File: src/rtl/display_pkg.sv
// Shared display definitions: glyph codes, segment constants and default
// scan timing used by the 7-segment drivers and the mode modules.
package display_pkg;

    // Glyph codes that do not map to a plain hex digit
    localparam logic [3:0] GLYPH_B     = 4'hA;
    localparam logic [3:0] GLYPH_S     = 4'hB;
    localparam logic [3:0] GLYPH_L     = 4'hC;
    localparam logic [3:0] GLYPH_D     = 4'hD;
    localparam logic [3:0] GLYPH_E     = 4'hE;
    localparam logic [3:0] GLYPH_BLANK = 4'hF;

    // All cathodes released (active-low) and all anodes disabled
    localparam logic [6:0] SEG_OFF = 7'h7F;
    localparam logic [3:0] AN_OFF  = 4'hF;

    // Default scan timing in clk cycles
    localparam int DEFAULT_REFRESH_DIV  = 100_000;
    localparam int DEFAULT_BLANK_CYCLES = 1_000;

    // Position of the current cycle within a digit slot
    typedef enum logic [1:0] {
        PH_BLANK = 2'd0,
        PH_ON    = 2'd1,
        PH_OFF   = 2'd2
    } slot_phase_e;

endpackage

File: src/rtl/seg7_glyph_decode.sv
// Combinational glyph-code to active-low segment pattern {g,f,e,d,c,b,a}.
import display_pkg::*;

module seg7_glyph_decode (
    input  logic [3:0] i_code,
    output logic [6:0] o_seg
);

    // Lookup table; blank glyph releases every cathode
    always_comb begin
        o_seg = SEG_OFF;
        case (i_code)
            4'h0:        o_seg = 7'h40;
            4'h1:        o_seg = 7'h79;
            4'h2:        o_seg = 7'h24;
            4'h3:        o_seg = 7'h30;
            4'h4:        o_seg = 7'h19;
            4'h5:        o_seg = 7'h12;
            4'h6:        o_seg = 7'h02;
            4'h7:        o_seg = 7'h78;
            4'h8:        o_seg = 7'h00;
            4'h9:        o_seg = 7'h10;
            GLYPH_B:     o_seg = 7'h03;
            GLYPH_S:     o_seg = 7'h12;
            GLYPH_L:     o_seg = 7'h47;
            GLYPH_D:     o_seg = 7'h21;
            GLYPH_E:     o_seg = 7'h06;
            GLYPH_BLANK: o_seg = SEG_OFF;
        endcase
    end

endmodule

File: src/rtl/seg7_scan_driver.sv
// Four-digit common-anode scan driver with per-slot blanking, 8-level PWM
// brightness and frame-boundary input latching (no mid-frame tearing).
import display_pkg::*;

module seg7_scan_driver #(
    parameter int REFRESH_DIV  = DEFAULT_REFRESH_DIV,
    parameter int BLANK_CYCLES = DEFAULT_BLANK_CYCLES
) (
    input  logic        clk,
    input  logic        reset,
    input  logic [15:0] seg_data,
    input  logic [3:0]  dp_in,
    input  logic [2:0]  brightness,
    output logic [3:0]  an,
    output logic [6:0]  seg,
    output logic        dp
);

    localparam int             SW        = $clog2(REFRESH_DIV);
    localparam int             UNIT      = (REFRESH_DIV - BLANK_CYCLES) >> 3;
    localparam logic [SW-1:0]  SLOT_LAST = SW'(REFRESH_DIV - 1);

    logic [SW-1:0] r_slot_cnt;
    logic [1:0]    r_digit_idx;
    logic          r_first;
    logic [15:0]   r_shadow_data;
    logic [3:0]    r_shadow_dp;
    logic [2:0]    r_shadow_bright;
    logic [3:0]    r_an;
    logic [6:0]    r_seg;
    logic          r_dp;

    logic          w_slot_wrap;
    logic          w_latch;
    logic [31:0]   w_on_end;
    logic [31:0]   w_slot_ext;
    logic [3:0]    w_nibble;
    logic [6:0]    w_glyph_seg;
    logic [3:0]    w_an_on;
    slot_phase_e   w_phase;

    assign w_slot_wrap = (r_slot_cnt == SLOT_LAST);
    // Capture inputs once right after reset and then only at the 3->0 frame wrap
    assign w_latch     = r_first || (w_slot_wrap && (r_digit_idx == 2'd3));
    assign w_slot_ext  = 32'(r_slot_cnt);
    assign w_on_end    = 32'(BLANK_CYCLES) + 32'(UNIT) * (32'(r_shadow_bright) + 32'd1);
    assign w_nibble    = r_shadow_data[r_digit_idx*4 +: 4];
    assign w_an_on     = ~(4'b0001 << r_digit_idx);

    seg7_glyph_decode u_decode (
        .i_code (w_nibble),
        .o_seg  (w_glyph_seg)
    );

    // Slot counter and digit index; digit advances on every slot wrap
    always_ff @(posedge clk or posedge reset) begin
        if (reset) begin
            r_slot_cnt  <= '0;
            r_digit_idx <= 2'd0;
        end else if (w_slot_wrap) begin
            r_slot_cnt  <= '0;
            r_digit_idx <= r_digit_idx + 2'd1;
        end else begin
            r_slot_cnt  <= r_slot_cnt + SW'(1);
        end
    end

    // Flags the first cycle after reset release so inputs are latched at once
    always_ff @(posedge clk or posedge reset) begin
        if (reset) begin
            r_first <= 1'b1;
        end else begin
            r_first <= 1'b0;
        end
    end

    // Shadow registers hold the displayed frame constant until the next latch
    always_ff @(posedge clk or posedge reset) begin
        if (reset) begin
            r_shadow_data   <= 16'hFFFF;
            r_shadow_dp     <= 4'h0;
            r_shadow_bright <= 3'd0;
        end else if (w_latch) begin
            r_shadow_data   <= seg_data;
            r_shadow_dp     <= dp_in;
            r_shadow_bright <= brightness;
        end
    end

    // Classify the current slot position into blank / on / off
    always_comb begin
        w_phase = PH_OFF;
        if (w_slot_ext < 32'(BLANK_CYCLES)) begin
            w_phase = PH_BLANK;
        end else if (w_slot_ext < w_on_end) begin
            w_phase = PH_ON;
        end
    end

    // Registered outputs; only the ON phase drives a single anode low
    always_ff @(posedge clk or posedge reset) begin
        if (reset) begin
            r_an  <= AN_OFF;
            r_seg <= SEG_OFF;
            r_dp  <= 1'b1;
        end else if (w_phase == PH_ON) begin
            r_an  <= w_an_on;
            r_seg <= w_glyph_seg;
            r_dp  <= ~r_shadow_dp[r_digit_idx];
        end else begin
            r_an  <= AN_OFF;
            r_seg <= SEG_OFF;
            r_dp  <= 1'b1;
        end
    end

    assign an  = r_an;
    assign seg = r_seg;
    assign dp  = r_dp;

endmodule

File: config.mk
export PLATFORM = asap7
export DESIGN_NAME = seg7_scan_driver
export DESIGN_NICKNAME = d
export VERILOG_FILES = /design/src/rtl/display_pkg.sv /design/src/rtl/seg7_glyph_decode.sv /design/src/rtl/seg7_scan_driver.sv
export SDC_FILE = /design/constraint.sdc
export NUM_CORES = 1
export LEC_CHECK = 0
export ABC_AREA = 1
export BUFFER_PORTS_ARGS = -buffer_cell BUFx2_ASAP7_75t_R
export CORE_MARGIN = 1.2
export CORE_UTILIZATION = 55
export CORNER = BC
export CTS_CLUSTER_DIAMETER = 8
export CTS_CLUSTER_SIZE = 16
export DETAILED_ROUTE_END_ITERATION = 7
export PLACE_DENSITY = 0.79
export SYNTH_ARGS = -nofsm -noshare
export SYNTH_HDL_FRONTEND = slang
export SYNTH_SLANG_ARGS = --single-unit
File: constraint.sdc
# times in ps, capacitances in fF
create_clock -name clk -period 267 [get_ports clk]
set_input_delay 0 -clock clk [delete_from_list [all_inputs] [get_ports clk]]
set_output_delay 0 -clock clk [all_outputs]
set_load 2 [all_outputs]
File: asap7_excerpts/config.mk
# Excerpt of asap7/config.mk
# The design's config.mk overrides what is set with ?=.
export DONT_USE_CELLS          = *x1p*_ASAP7* *xp*_ASAP7*
export DONT_USE_CELLS          += SDF* ICG*
export IO_PLACER_H             ?= M4
export IO_PLACER_V             ?= M5
export MIN_ROUTING_LAYER       ?= M2
export MIN_CLK_ROUTING_LAYER   ?= M4
export MAX_ROUTING_LAYER       ?= M7
File: asap7_excerpts/tech.lef
# Excerpt of asap7/lef/asap7_tech_1x_201209.lef
LAYER M1
  TYPE ROUTING ;
  DIRECTION VERTICAL ;
  PITCH 0.036 ;
  WIDTH 0.018 ;
END M1
LAYER M2
  TYPE ROUTING ;
  DIRECTION HORIZONTAL ;
  WIDTH 0.018 ;
  PITCH 0.045 0.036 ;
END M2
LAYER M3
  TYPE ROUTING ;
  DIRECTION VERTICAL ;
  PITCH 0.036 ;
  WIDTH 0.018 ;
END M3
LAYER M4
  TYPE ROUTING ;
  DIRECTION HORIZONTAL ;
  PITCH 0.048 ;
  WIDTH 0.024 ;
END M4
LAYER M5
  TYPE ROUTING ;
  DIRECTION VERTICAL ;
  PITCH 0.048 ;
  WIDTH 0.024 ;
END M5
LAYER M6
  TYPE ROUTING ;
  DIRECTION HORIZONTAL ;
  PITCH 0.064 ;
  WIDTH 0.032 ;
END M6
LAYER M7
  TYPE ROUTING ;
  DIRECTION VERTICAL ;
  PITCH 0.064 ;
  WIDTH 0.032 ;
  TYPE ROUTING ;
  DIRECTION VERTICAL ;
END M7
# Excerpt of asap7/lef/asap7sc7p5t_28_R_1x_220121a.lef
SITE asap7sc7p5t
  CLASS CORE ;
  SIZE 0.054 BY 0.270 ;
END asap7sc7p5t
File: asap7_excerpts/setRC.tcl
# Excerpt of asap7/setRC.tcl
# Resistance in kohm and capacitance in fF, per um of wire. Final timing uses extracted values instead.
set_layer_rc -layer M2 -resistance 4.62311E-02 -capacitance 1.84542E-01
set_layer_rc -layer M3 -resistance 3.63251E-02 -capacitance 1.53955E-01
set_layer_rc -layer M4 -resistance 2.03083E-02 -capacitance 1.89434E-01
set_layer_rc -layer M5 -resistance 1.93005E-02 -capacitance 1.71593E-01
set_layer_rc -layer M6 -resistance 1.18619E-02 -capacitance 1.76146E-01
set_layer_rc -layer M7 -resistance 1.25311E-02 -capacitance 1.47030E-01
set_wire_rc -signal -resistance 3.23151E-02 -capacitance 1.73323E-01
set_wire_rc -clock -resistance 5.13971E-02 -capacitance 1.44549E-01
File: asap7_excerpts/cells.lib
/* Parts of the Liberty data used for synthesis and timing (excerpt, values as in the source).
   Cells: for some kinds of gate, the type with the most total area after synthesis of the first
   run. It also covers part of the worst setup path after synthesis of the first run. Delay tables
   are given for some arcs of that path. The other tables are samples, cut to their first index
   points. Units and nominal conditions, the same in each file, are given once. Everything else is
   left out. */
/* asap7/lib/NLDM/asap7sc7p5t_INVBUF_RVT_FF_nldm_220122.lib.gz */
library (asap7sc7p5t_INVBUF_RVT_FF_nldm_211120) {
  delay_model : table_lookup;
  capacitive_load_unit (1,ff);
  leakage_power_unit : "1pW";
  time_unit : "1ps";
  voltage_unit : "1V";
  nom_temperature : 0;
  nom_voltage : 0.77;
  operating_conditions (PVT_0P77V_0C) {
    process : 1;
    temperature : 0;
    voltage : 0.77;
  }
  lu_table_template (delay_template_7x7_x1) {
    variable_1 : input_net_transition;
    variable_2 : total_output_net_capacitance;
  }
  cell (BUFx12f_ASAP7_75t_R) {
    area : 0.26244;
    pin (Y) {
      direction : output;
      function : "A";
      timing () {
        related_pin : "A";
        timing_sense : positive_unate;
        timing_type : combinational;
        cell_rise (delay_template_7x7_x1) {
          index_1 ("5, 10, 20, 40, 80, 160, 320");
          index_2 ("5.76, 11.52, 23.04, 46.08, 92.16, 184.32, 368.64");
          values ( \
            "11.7695, 13.6289, 16.8438, 22.693, 33.9706, 56.3319, 100.961", \
            "13.2901, 15.1454, 18.3575, 24.2125, 35.4957, 57.8589, 102.44", \
            "15.7783, 17.655, 20.8807, 26.7487, 38.0435, 60.4112, 105.031", \
            "19.1883, 21.0962, 24.3763, 30.2871, 41.639, 64.019, 108.627", \
            "23.5832, 25.5927, 28.9187, 34.8112, 46.1412, 68.6625, 113.301", \
            "29.0419, 31.2327, 34.75, 40.7354, 52.1633, 74.497, 118.995", \
            "35.1259, 37.5945, 41.4923, 47.8605, 59.261, 81.5759, 126.105" \
          );
        }
      }
    }
    pin (A) {
      direction : input;
      capacitance : 2.60175;
      rise_capacitance : 2.60175;
      fall_capacitance : 2.59691;
    }
  }
  cell (INVx1_ASAP7_75t_R) {
    area : 0.04374;
    leakage_power () {
      value : 32.6162;
    }
    pin (Y) {
      direction : output;
      function : "!A";
    }
    pin (A) {
      direction : input;
      capacitance : 0.683716;
      rise_capacitance : 0.683678;
      fall_capacitance : 0.683716;
    }
  }
}
/* asap7/lib/NLDM/asap7sc7p5t_OA_RVT_FF_nldm_211120.lib.gz */
library (asap7sc7p5t_OA_RVT_FF_nldm_211120) {
  cell (OA21x2_ASAP7_75t_R) {
    area : 0.10206;
    leakage_power () {
      value : 118.393;
    }
    pin (Y) {
      direction : output;
      function : "(A1 * B) + (A2 * B)";
    }
    pin (A1) {
      direction : input;
      capacitance : 0.618357;
      rise_capacitance : 0.61012;
      fall_capacitance : 0.618357;
    }
    pin (A2) {
      direction : input;
      capacitance : 0.64849;
      rise_capacitance : 0.64849;
      fall_capacitance : 0.648421;
    }
    pin (B) {
      direction : input;
      capacitance : 0.636321;
      rise_capacitance : 0.636321;
      fall_capacitance : 0.629252;
    }
  }
}
/* asap7/lib/NLDM/asap7sc7p5t_SIMPLE_RVT_FF_nldm_211120.lib.gz */
library (asap7sc7p5t_SIMPLE_RVT_FF_nldm_250407) {
  lu_table_template (delay_template_7x7) {
    variable_1 : input_net_transition;
    variable_2 : total_output_net_capacitance;
  }
  cell (NAND2x1_ASAP7_75t_R) {
    area : 0.08748;
    cell_leakage_power : 73.0228;
    leakage_power () {
      value : 73.0228;
    }
    pin (Y) {
      direction : output;
      function : "(!A) + (!B)";
    }
    pin (A) {
      direction : input;
      capacitance : 1.07898;
      rise_capacitance : 1.07898;
      fall_capacitance : 1.04531;
    }
    pin (B) {
      direction : input;
      capacitance : 1.08055;
      rise_capacitance : 1.07894;
      fall_capacitance : 1.08055;
    }
  }
  cell (NAND3x2_ASAP7_75t_R) {
    area : 0.2916;
    pin (Y) {
      direction : output;
      function : "(!A) + (!B) + (!C)";
      timing () {
        related_pin : "A";
        timing_sense : negative_unate;
        timing_type : combinational;
        cell_rise (delay_template_7x7) {
          index_1 ("5, 10, 20, 40, 80, 160, 320");
          index_2 ("1.44, 2.88, 5.76, 11.52, 23.04, 46.08, 92.16");
          values ( \
            "7.392, 9.57676, 13.6905, 21.5681, 37.0275, 67.7513, 129.097", \
            "8.98486, 11.1313, 15.2641, 23.216, 38.7518, 69.5128, 130.896", \
            "11.4915, 14.1875, 18.5609, 26.5269, 42.152, 73.013, 134.404", \
            "15.1197, 18.5901, 24.2868, 33.3329, 49.006, 79.9478, 141.451", \
            "20.6419, 25.1216, 32.5925, 44.3889, 62.7977, 93.9274, 155.492", \
            "29.4331, 35.2642, 44.9796, 60.3432, 84.5317, 121.562, 183.823", \
            "43.946, 51.5119, 64.055, 84.3568, 116.005, 164.605, 239.102" \
          );
        }
      }
    }
    pin (A) {
      direction : input;
      capacitance : 2.8911;
      rise_capacitance : 2.88096;
      fall_capacitance : 2.8911;
    }
    pin (B) {
      direction : input;
      capacitance : 2.82094;
      rise_capacitance : 2.82094;
      fall_capacitance : 2.73117;
    }
    pin (C) {
      direction : input;
      capacitance : 2.6173;
      rise_capacitance : 2.6173;
      fall_capacitance : 2.52003;
    }
  }
  cell (NOR2x2_ASAP7_75t_R) {
    area : 0.1458;
    pin (Y) {
      direction : output;
      function : "(!A * !B)";
      timing () {
        related_pin : "B";
        timing_sense : negative_unate;
        timing_type : combinational;
        cell_fall (delay_template_7x7) {
          index_1 ("5, 10, 20, 40, 80, 160, 320");
          index_2 ("1.44, 2.88, 5.76, 11.52, 23.04, 46.08, 92.16");
          values ( \
            "5.86813, 7.70801, 11.1926, 17.9782, 31.4243, 58.2218, 111.784", \
            "7.20706, 9.18673, 12.7118, 19.545, 33.0224, 59.8424, 113.377", \
            "8.93499, 11.553, 15.7468, 22.679, 36.2024, 63.0602, 116.682", \
            "11.2469, 14.6501, 20.1329, 28.7236, 42.6161, 69.531, 123.135", \
            "14.3224, 18.793, 26.023, 37.358, 54.6758, 82.4575, 136.105", \
            "18.4472, 24.3319, 33.7411, 48.7668, 71.5415, 106.529, 162.142", \
            "23.7494, 31.6237, 44.0818, 63.6772, 93.9787, 140.067, 210.148" \
          );
        }
      }
    }
    pin (A) {
      direction : input;
      capacitance : 2.10831;
      rise_capacitance : 2.03878;
      fall_capacitance : 2.10831;
    }
    pin (B) {
      direction : input;
      capacitance : 2.22658;
      rise_capacitance : 2.22658;
      fall_capacitance : 2.22236;
    }
  }
  cell (XOR2x2_ASAP7_75t_R) {
    area : 0.16038;
    cell_leakage_power : 157.72;
    leakage_power () {
      value : 157.72;
    }
    pin (Y) {
      direction : output;
      function : "(A * !B) + (!A * B)";
    }
    pin (A) {
      direction : input;
      capacitance : 0.995826;
      rise_capacitance : 0.918719;
      fall_capacitance : 0.995826;
    }
    pin (B) {
      direction : input;
      capacitance : 1.08174;
      rise_capacitance : 1.08174;
      fall_capacitance : 1.0752;
    }
  }
}
/* asap7/lib/NLDM/asap7sc7p5t_SEQ_RVT_FF_nldm_220123.lib */
library (asap7sc7p5t_SEQ_RVT_FF_nldm_220123) {
  power_lut_template (passive_power_template_7x1) {
    variable_1 : input_transition_time;
  }
  cell (DFFASRHQNx1_ASAP7_75t_R) {
    area : 0.37908;
    leakage_power () {
      value : 190.671;
    }
    pin (QN) {
      direction : output;
      function : "IQN";
    }
    pin (CLK) {
      direction : input;
      capacitance : 0.503152;
      rise_capacitance : 0.503152;
      fall_capacitance : 0.502958;
      internal_power () {
        when : "(!D * !RESETN * !SETN * !QN)";
        rise_power (passive_power_template_7x1) {
          index_1 ("5, 10, 20");
          values ( \
            "0.3345, 0.32966, 0.324972" \
          );
        }
      }
    }
    pin (D) {
      direction : input;
      capacitance : 0.623429;
      rise_capacitance : 0.623429;
      fall_capacitance : 0.620511;
    }
    pin (RESETN) {
      direction : input;
      capacitance : 0.802909;
      rise_capacitance : 0.802909;
      fall_capacitance : 0.800303;
    }
    pin (SETN) {
      direction : input;
      capacitance : 1.16446;
      rise_capacitance : 1.16211;
      fall_capacitance : 1.16446;
    }
    ff (IQN,IQNN) {
      clear : "!SETN";
      clocked_on : "CLK";
      next_state : "!D";
      preset : "!RESETN";
    }
  }
}
The excerpt's cells in the synthesized netlist of the first run
Cells by type: DFFASRHQNx1 (number 55, total area 20.849 um^2); NAND2x1 (number 62, total area 5.424 um^2); NAND3x2 (number 11, total area 3.208 um^2); OA21x2 (number 24, total area 2.449 um^2); XOR2x2 (number 15, total area 2.406 um^2); INVx1 (number 54, total area 2.362 um^2); BUFx12f (number 5, total area 1.312 um^2); NOR2x2 (number 5, total area 0.729 um^2); other types (29) (number 148, total area 15.659 um^2); total (number 379, total area 54.398 um^2).

Worst setup path after synthesis of the first run, arc by arc
OpenSTA, ideal clock, no wires.

Path type: flip-flop to flip-flop. Clock arrival at the launching flip-flop: 0.0 ps.

Arcs: DFFASRHQNx1 (timing arc CLK -> QN, edge in and out rise -> rise, slew at the input 0.0 ps, output load 5.22 fF, arc delay 52.6 ps); BUFx12f (timing arc A -> Y, edge in and out rise -> rise, slew at the input 40.8 ps, output load 12.93 fF, arc delay 21.6 ps); AOI21x1 (timing arc A1 -> Y, edge in and out rise -> fall, slew at the input 12.1 ps, output load 3.86 fF, arc delay 14.8 ps); AOI21x1 (timing arc A2 -> Y, edge in and out fall -> rise, slew at the input 22.3 ps, output load 2.41 fF, arc delay 15.9 ps); INVx2 (timing arc A -> Y, edge in and out rise -> fall, slew at the input 21.2 ps, output load 1.72 fF, arc delay 7.7 ps); AOI21x1 (timing arc A2 -> Y, edge in and out fall -> rise, slew at the input 9.1 ps, output load 1.98 fF, arc delay 11.8 ps); AND2x2 (timing arc A -> Y, edge in and out rise -> rise, slew at the input 19.9 ps, output load 1.08 fF, arc delay 16.7 ps); NAND2x1 (timing arc A -> Y, edge in and out rise -> fall, slew at the input 7.7 ps, output load 1.22 fF, arc delay 7.3 ps); OAI21x1 (timing arc A1 -> Y, edge in and out fall -> rise, slew at the input 9.6 ps, output load 2.23 fF, arc delay 12.9 ps); NOR2x2 (timing arc B -> Y, edge in and out rise -> fall, slew at the input 19.4 ps, output load 6.91 fF, arc delay 16.9 ps); BUFx12f (timing arc A -> Y, edge in and out fall -> fall, slew at the input 22.6 ps, output load 28.91 fF, arc delay 23.5 ps); NAND3x2 (timing arc A -> Y, edge in and out fall -> rise, slew at the input 18.3 ps, output load 0.62 fF, arc delay 9.6 ps).

Arrival time: 211.3 ps. Required time: 251.4 ps. Path slack: 40.1 ps.

==> impl_metrics.csv, run 1 <==
group,metric,value,unit
run_status,run_status,"complete, no violations",
critical_path,worst_setup_path_start_kind,"register",
clocking,insertion_delay,47,ps
synthesis,synth_top_area_cell,"DFFASRHQNx1",
critical_path,critPathRequiredTime,303,ps
sta,fin_crit_sh,96.2,%
sta,hold_viol_final,0,
grt,grt_max_degree,47,
synthesis,yosys_warnings,1,
pwr,powerDensity,8810,mW/mm^2
cells_and_area,postLayoutCellArea,68.8,sq um
run,drv_cap,0,
sta,worstMarginPinSlew,158,ps
floorplan,dieArea,152,sq um
clocking,clock-root-buffer,"BUFx2",
synthesis,ys_types,37,
routing,drtIter0Drc,68,
floorplan,die_x,12.3,um
synthesis,netlist.area_leader.share,38.3,%
sta,fmax,3890,MHz
critical_path,r2r_cells,10,
placed_design,port_buffers,36,
routing,routed_wl,1010,um
clocking,cts_inserted_buffers,5,
worst_hold_path,worstHoldPathType,"in2async",
cells_and_area,antenna_cells,0,
synthesis,synthTopCellsByArea,"DFFASRHQNx1, NAND2x1, NAND3x2",
sta,finalSetupViolCount,0,
sta,finClkSkew,6.36,ps
sta,layout_min_cycle_time,257,ps
clocking,htree_levels,2,
cells_and_area,area_growth,26.4,%
clocking,clock_sinks,55,
synthesis,synth_area,54.4,sq um
routing,drc,0,
grt,overflow,0,
placed_design,dpl.hpwl,661,um
routing,avgRoutedWirePerCell,1.57,um
synthesis,async_reset_ff_share,100,%
sta,maxSlewHeadroom,50.7,%
cells_and_area,drive_above_1_share,41.8,%
cells_and_area,seqCellArea,20.8,sq um
cells_and_area,multi_input_area,28.5,sq um
routing,vias,3803,
pwr,p_leak,38.2,nW
routing,via_per_inst,5.91,
critical_path,cp_max_fo,46,
critical_path,end_kind,"register",
routing,wl_m2,350,um
cells_and_area,fillers,430,
clocking,cts_tree,"done",
clocking,cts.path.max_buffers,2,
sta,slew_violations,0,
critical_path,path_class,"reg2reg",
synthesis,syn_area_per_cell,0.144,sq um
floorplan,core_area,96.1,sq um
routing,wl_m3,552,um
grt,groute.usage.overall,8.47,%
pwr,ir_worst_vdd,3.49,mV
grt,grt_pass1_vias,3693,
cells_and_area,layout_common_cells,"BUFx2, NAND2x1, DFFASRHQNx1, TIEHIx1, INVx1",
floorplan,start_util,56.6,%
clocking,cts.clk_slew.worst_paths,45,ps
floorplan,rows,36,
critical_path,critPathArrivalTime,293,ps
grt,grt_pass1_wl,1710,um
placed_design,placed_cell_area,60.6,sq um
floorplan,io_pins,37,
synthesis,yosys_most_used_dff,"DFFASRHQNx1",
routing,top_layer_used,"M5",
cells_and_area,final_common_cell,"BUFx2",
cells_and_area,nNetsFinal,596,
pwr,power,0.606,mW
routing,wl_m4,84,um
routing,first_pass_iters,4,
placed_design,gp_congestion,0.575,
synthesis,ys_seq_area_share,38.3,%
synthesis,ys_ff_latch,55,
floorplan,die_y,12.3,um
synthesis,syn-instance-count,379,
routing,ant_nets,0,
[cells in the mapped netlist, types with 3 or more instances]
cell	number
AND2x2	14
AND3x1	11
AND4x1	3
AO21x1	9
AOI21x1	18
AOI22x1	8
BUFx12f	5
BUFx2	3
BUFx3	5
DFFASRHQNx1	55
INVx1	54
INVx2	7
NAND2x1	62
NAND2x2	4
NAND3x1	5
NAND3x2	11
NOR2x1	25
NOR2x2	5
OA21x2	24
OAI21x1	13
XOR2x1	3
XOR2x2	15
[what timing repair did]
item,4_1_cts,5_1_grt
setup buffers,0,4
gates resized for setup,0,0
hold buffers,89,4
endpoints found under the hold margin,46,4
setup endpoints to repair,0,12
[layer usage]
| layer | up-vias | global-route usage, % |
|---|---|---|
| M5 | 0 | 1.79 |
| M3 | 177 | 18.6 |
| M6 | 0 | 0 |
| M2 | 2098 | 18.9 |
| M1 | 1512 | - |
| M7 | - | 0 |
| M4 | 16 | 1.69 |
[worst max-delay path, stage by stage (launching register included)]
cell and delay (ps):
DFFASRHQNx1 59, INVx2 22, AND4x1 25, AND2x2 15, INVx1 6, NOR2x1 14
AOI21x1 10, BUFx6f 26, NAND2x1 19, OA21x2 18, BUFx2 13
[kinds of logic after synthesis]
family | Yosys count | share of synthesized area, %
fa+ha+maj | 2 | 0.482
flops | 55 | 38.3
other cells | 2 | 0.161
compound gates | 78 | 16.3
simple gates | 146 | 29.5
buf+inv | 76 | 9.19
xor+xnor | 20 | 6.00
[power breakdown]
| part | switching (mW) | total [mW] | internal (mW) |
|---|---|---|---|
| Clock | 0.112 | 0.150 | 0.0374 |
| Combinational | 0.107 | 0.198 | 0.0911 |
| Sequential | 0.00998 | 0.258 | 0.248 |
[stage by stage]
| stage | util, % | cells | setup slack, ps | TNS [ps] | hold slack (ps) |
|---|---|---|---|---|---|
| 2_1_floorplan | - | 433 | 40.1 | 0 | 4.88 |
| 3_3_place_gp | 63.1 | 539 | 14.5 | 0 | 16.3 |
| 5_1_grt | 71.6 | 644 | -0.273 | -0.273 | 0.611 |
| 4_1_cts | 70.8 | 636 | 1.62 | 0 | 0.147 |
| 3_5_place_dp | 63.1 | 539 | 9.26 | 0 | 16.4 |
| 6_report | 71.6 | 644 | 10.0 | 0 | 0.730 |
[state kept, by name, summed over array words and instances (netlist names)]
register	count
r_digit_idx	2
r_shadow_dp	4
dp	1
r_shadow_data	16
r_first	1
seg	7
an	4
r_slot_cnt	17
r_shadow_bright	3
[worst paths after layout]
path                                from                end  slack [ps]
hold / removal                     reset     r_shadow_dp[3]         0.7
min in group clk            seg_data[13]  r_shadow_data[13]           4
max in group asynchronous          reset      r_slot_cnt[6]         186
setup reg to reg           r_slot_cnt[4]     r_shadow_dp[1]          10
hold reg to reg            r_slot_cnt[0]      r_slot_cnt[0]          41
setup / recovery           r_slot_cnt[4]     r_shadow_dp[1]          10
[area by class of cell]
cell class                 count  area share, %
sequential                    55           30.3
clock buffer                   5          0.530
timing repair buffer         146           16.3
tap                           72           3.05
tie                           56           3.56
multi-input combinational    246           41.4
clock inverter                 3          0.763
inverter                      61           4.05
(Power assumes the default switching activity.)
==> inputs of run 2 (changes only) <==
--- a/config.mk
+++ b/config.mk
@@ -8,12 +8,12 @@
 export ABC_AREA = 1
 export BUFFER_PORTS_ARGS = -buffer_cell BUFx2_ASAP7_75t_R
 export CORE_MARGIN = 1.2
-export CORE_UTILIZATION = 55
+export CORE_UTILIZATION = 48
 export CORNER = BC
 export CTS_CLUSTER_DIAMETER = 8
 export CTS_CLUSTER_SIZE = 16
 export DETAILED_ROUTE_END_ITERATION = 7
-export PLACE_DENSITY = 0.79
+export PLACE_DENSITY = 0.71
 export SYNTH_ARGS = -nofsm -noshare
 export SYNTH_HDL_FRONTEND = slang
 export SYNTH_SLANG_ARGS = --single-unit
==> impl_metrics.csv, run 2 (synthesized netlist as in run 1, its figures left out) <==
group,metric,value,unit
run_status,run_status,"complete, no violations",
critical_path,crit_family,"simple AND/OR/NAND/NOR gates",
routing,first_pass_iters,3,
grt,grt_max_degree,46,
grt,overflow,0,
cells_and_area,final_common_cell,"BUFx2",
clocking,cts.clk_slew.worst_paths,36,ps
cells_and_area,area_growth,26.9,%
floorplan,die_y,13.0,um
routing,via_per_inst,5.78,
sta,rsz0062_at_grt,"no",
routing,routed_wl,983,um
routing,drtIter0Drc,83,
worst_hold_path,holdPathEnd,"r_shadow_bright[2]",
sta,worstMarginPinSlew,196,ps
sta,finClkSkew,6.15,ps
cells_and_area,layout_common_cells,"BUFx2, NAND2x1, DFFASRHQNx1, TIEHIx1, INVx1",
pwr,ir_worst_vdd,3.81,mV
floorplan,io_pins,37,
floorplan,rows,38,
clocking,insertion_delay,46,ps
critical_path,path_class,"reg2reg",
clocking,clock_sinks,55,
placed_design,port_buffers,36,
floorplan,die_x,13.0,um
clocking,cts.path.max_buffers,2,
grt,grt_pass1_wl,1660,um
grt,grt_pass1_vias,3661,
critical_path,end_kind,"register",
placed_design,dp.cells,549,
pwr,p_leak,38.5,nW
placed_design,dp_slack,16.2,ps
critical_path,cp_max_fo,12,
routing,ant_nets,0,
floorplan,start_util,50.1,%
critical_path,critPathRequiredTime,298,ps
cells_and_area,largest_register,"r_slot_cnt",
floorplan,dieArea,170,sq um
critical_path,cpPeakStageDelay,75,ps
sta,fin_crit_sh,96.1,%
critical_path,critPathArrivalTime,287,ps
routing,vias,3752,
clocking,cts_resized,0,
critical_path,cp-startpoint,"r_shadow_bright[2]",
cells_and_area,antenna_cells,0,
clocking,postCtsSetupRepairBufs,0,
sta,setup_ws,10.5,ps
cells_and_area,largest_reg_flops,17,
pwr,power,0.627,mW
run,drv_cap,0,
routing,drc,0,
clocking,cts_tree,"done",
clocking,cts_inserted_buffers,5,
cells_and_area,layout.cells.non_filler,649,
sta,slew_violations,0,
pwr,powerDensity,9090,mW/mm^2
critical_path,crit_buf_inv,1,
critical_path,worst_setup_path_start_kind,"register",
critical_path,r2r_start,"r_shadow_bright[2]",
critical_path,path_cells,"NOR2x2 > NAND2x2 > OAI21x1 > NAND2x1 > NAND2x1 > NOR2x1 > NAND2x1 > OAI21x1 > NOR2x2 > BUFx6f > NAND3x2",
worst_hold_path,worstHoldPathType,"in2reg",
critical_path,r2r_slack,11,ps
routing,avgRoutedWirePerCell,1.51,um
clocking,clock-root-buffer,"BUFx2",
grt,groute.usage.overall,7.45,%
critical_path,reg2reg_to,"seg[2]",
placed_design,gp_congestion,0.596,
floorplan,core_area,109,sq um
cells_and_area,nNetsFinal,597,
worst_hold_path,min_delay_path_depth,5,
sta,layout_min_cycle_time,256,ps
sta,fmax,3900,MHz
worst_hold_path,hp-start,"brightness[2]",
critical_path,cp_slowest_cell,"DFFASRHQNx1",
sta,hold_viol_final,0,
critical_path,r2r_cells,11,
cells_and_area,utilization,63.6,%
sta,fin_tns_setup,0,ps
clocking,htree_levels,2,
critical_path,cpMostUsedCell,"NAND2x1",
cells_and_area,drive_above_1_share,41.9,%
sta,finalSetupViolCount,0,
sta,maxSlewHeadroom,38.6,%
placed_design,dpl.hpwl,689,um
==> run 2: cell types whose count changed in the layout (fill, tap and decap cells not counted) <==
| cell | delta |
|---|---|
| BUFx3 | +5 |
| BUFx6f | -3 |
| BUFx12 | +1 |
| BUFx2 | -1 |
| BUFx8 | +1 |
| CKINVDCx5p33 | +1 |
| CKINVDCx6p67 | -1 |
| INVx3 | -1 |
| INVx5 | -1 |
==> run 2: worst min-delay path, delay by kind of cell <==
family,cells,cell delay (ps)
compound gates,1,16
buf+inv,4,47
==> run 2: layer usage <==
layer  up-vias  GRT usage (%)  wire length (um)
M1        1515              -                 -
M2        2064           16.8               361
M3         152           15.6               518
M4          21           2.09                79
M5           0           1.78                24
M6           0              0                 0
M7           -              0                 0
==> run 2: layout make-up <==
class / instances / area [sq um]
clock buffers: 7 / 0.773
clock inverters: 1 / 0.321
fillers: 550 / 39.6
inverters: 61 / 2.78
multi-input cells: 246 / 28.5
flip-flops and latches: 55 / 20.8
well taps: 76 / 2.22
tie cells: 56 / 2.45
repair buffers: 147 / 11.2
==> run 2: worst max path at each step <==
stage	endpoint	slack, ps	cells past startpoint
floorplan	an[1]	40	11
global placement	dp	20	11
detailed placement	seg[2]	16	11
CTS	seg[1]	10	11
global route	seg[2]	0.6	11
finish	seg[2]	11	11
==> run 2: per-stage QoR <==
stage / instance area, sq um / hold WS (ps)
final: 69.0 / 4.17
after global routing: 69.0 / 1.47
after floorplan: 56.8 / 4.88
after detailed placement: 61.2 / 16.4
after global placement: 61.2 / 16.3
after CTS: 68.5 / 0.155
==> run 2: power breakdown <==
group          internal (mW)  switching [mW]
combinational         0.0880           0.103
clock                 0.0726           0.104
sequential             0.248          0.0112
total                  0.409           0.219
==> run 2: what timing repair did <==
action	4_1_cts	5_1_grt
endpoints found under the setup margin	0	0
hold buffers	85	7
endpoints found under the hold margin	38	7
==> inputs of run 3 (changes only) <==
--- a/config.mk
+++ b/config.mk
@@ -7,6 +7,8 @@
 export LEC_CHECK = 0
 export ABC_AREA = 1
 export BUFFER_PORTS_ARGS = -buffer_cell BUFx2_ASAP7_75t_R
+export CAP_MARGIN = 20
+export CORE_ASPECT_RATIO = 1.2
 export CORE_MARGIN = 1.2
 export CORE_UTILIZATION = 48
 export CORNER = BC
==> impl_metrics.csv, run 3 (synthesized netlist as in run 1, its figures left out) <==
group,metric,value,unit
run_status,run_status,"complete, no violations",
routing,wl_m3,501,um
routing,ant_nets,0,
critical_path,r2r_start,"r_shadow_bright[2]",
cells_and_area,layout_common_cells,"BUFx2, NAND2x1, DFFASRHQNx1, TIEHIx1, INVx1",
run,drv_cap,0,
routing,drc,0,
cells_and_area,final_common_cell,"BUFx2",
sta,finalSetupViolCount,0,
routing,vias,3636,
cells_and_area,area_growth,24.9,%
sta,layout_min_cycle_time,252,ps
worst_hold_path,hp-start,"seg_data[10]",
critical_path,path_class,"reg2reg",
sta,hold_viol_final,0,
cells_and_area,postLayoutCellArea,68.0,sq um
sta,finClkSkew,4.70,ps
pwr,p_leak,37.8,nW
critical_path,end_kind,"register",
sta,worstMarginPinSlew,148,ps
grt,overflow,0,
floorplan,start_util,49.6,%
cells_and_area,layout.cells.non_filler,638,
grt,grt_max_degree,38,
placed_design,dp_slack,22.0,ps
critical_path,cp_max_fo,9,
clocking,insertion_delay,47,ps
routing,wl_m2,347,um
floorplan,die_x,12.1,um
placed_design,dpl.hpwl,705,um
sta,fin_tns_setup,0,ps
sta,fin_hold_ws,1.12,ps
cells_and_area,drive_above_1_share,39.9,%
floorplan,core_area,110,sq um
clocking,cts.path.max_buffers,2,
cells_and_area,largest_register,"r_slot_cnt",
critical_path,r2r_slack,15,ps
cells_and_area,nNetsFinal,578,
sta,fmax,3970,MHz
worst_hold_path,holdPathEnd,"r_shadow_data[10]",
routing,first_pass_iters,4,
pwr,ir_worst_vdd,3.20,mV
clocking,cts.clk_slew.worst_paths,25,ps
floorplan,die_y,14.1,um
floorplan,io_pins,37,
clocking,cts_tree,"done",
cells_and_area,largest_reg_flops,17,
clocking,clock_sinks,55,
grt,grt_pass1_wl,1620,um
grt,grt_pass1_vias,3595,
sta,slew_violations,0,
pwr,powerDensity,8940,mW/mm^2
worst_hold_path,worstHoldPathType,"in2reg",
routing,via_per_inst,5.70,
clocking,clock-root-buffer,"BUFx4",
placed_design,placed_cell_area,61.6,sq um
floorplan,rows,42,
grt,groute.usage.overall,7.06,%
sta,rsz0062_at_grt,"no",
critical_path,reg2reg_to,"seg[5]",
routing,avgRoutedWirePerCell,1.46,um
routing,wl_m4,61,um
critical_path,worst_setup_path_start_kind,"register",
clocking,postCtsSetupRepairBufs,0,
floorplan,dieArea,170,sq um
placed_design,dp.cells,557,
placed_design,gp_congestion,0.559,
clocking,cts_inserted_buffers,5,
worst_hold_path,min_delay_path_depth,5,
critical_path,r2r_cells,11,
sta,fin_crit_sh,94.5,%
critical_path,cp-startpoint,"r_shadow_bright[2]",
routing,drtIter0Drc,43,
cells_and_area,antenna_cells,0,
critical_path,critPathArrivalTime,284,ps
placed_design,port_buffers,36,
sta,maxSlewHeadroom,53.8,%
clocking,htree_levels,2,
routing,routed_wl,932,um
sta,setup_ws,14.8,ps
critical_path,critPathRequiredTime,299,ps
## run 3: worst max-delay path by stage
stage                     cells after the start     end
after floorplan                              11   an[1]
after global placement                       11  seg[0]
after detailed placement                     11  seg[2]
after CTS                                    11  seg[2]
after global routing                         11  seg[0]
final                                        11  seg[5]
## run 3: report_power, final
group	leakage, nW	switching, mW	internal (mW)
combinational	30.7	0.101	0.0842
sequential	6.49	0.0108	0.248
clock	0.594	0.109	0.0545
total	37.8	0.221	0.387
## run 3: layout make-up
cell class	count	area, sq um
inverters	61	2.78
flip-flops and latches	55	20.8
fillers	599	41.7
well taps	84	2.45
multi-input cells	246	28.5
clock buffers	5	0.510
tie cells	56	2.45
repair buffers	128	9.96
clock inverters	3	0.496
## run 3: timing repair
item	CTS	global route
hold buffers	71	2
endpoints found under the hold margin	30	2
gates resized for setup	0	0
## run 3: per-layer routing
| metal | vias up | GRT usage, % | share of wire (%) |
|---|---|---|---|
| M5 | 0 | 1.84 | 2.3 |
| M1 | 1477 | - | - |
| M6 | 0 | 0 | 0 |
| M3 | 158 | 15.5 | 54 |
| M2 | 1982 | 15.1 | 37 |
| M7 | - | 0 | 0 |
| M4 | 19 | 1.64 | 6.5 |
## run 3: critical path, cell delays in order, from the launching register on
cell and delay (ps):
DFFASRHQNx1 71, NOR2x2 27, NAND2x2 15, OAI21x1 16
NAND2x1 17, NAND2x1 9, NOR2x1 9, NAND2x1 8
OAI21x1 13, NOR2x2 11, BUFx6f 22, NAND3x2 13
## run 3: stage by stage
stage | power [mW] | util (%)
finish | 0.607 | 62.0
global route | 0.628 | 62.0
CTS | 0.608 | 61.9
detailed placement | 0.422 | 56.2
global placement | 0.421 | 56.2
floorplan | 0.409 | -
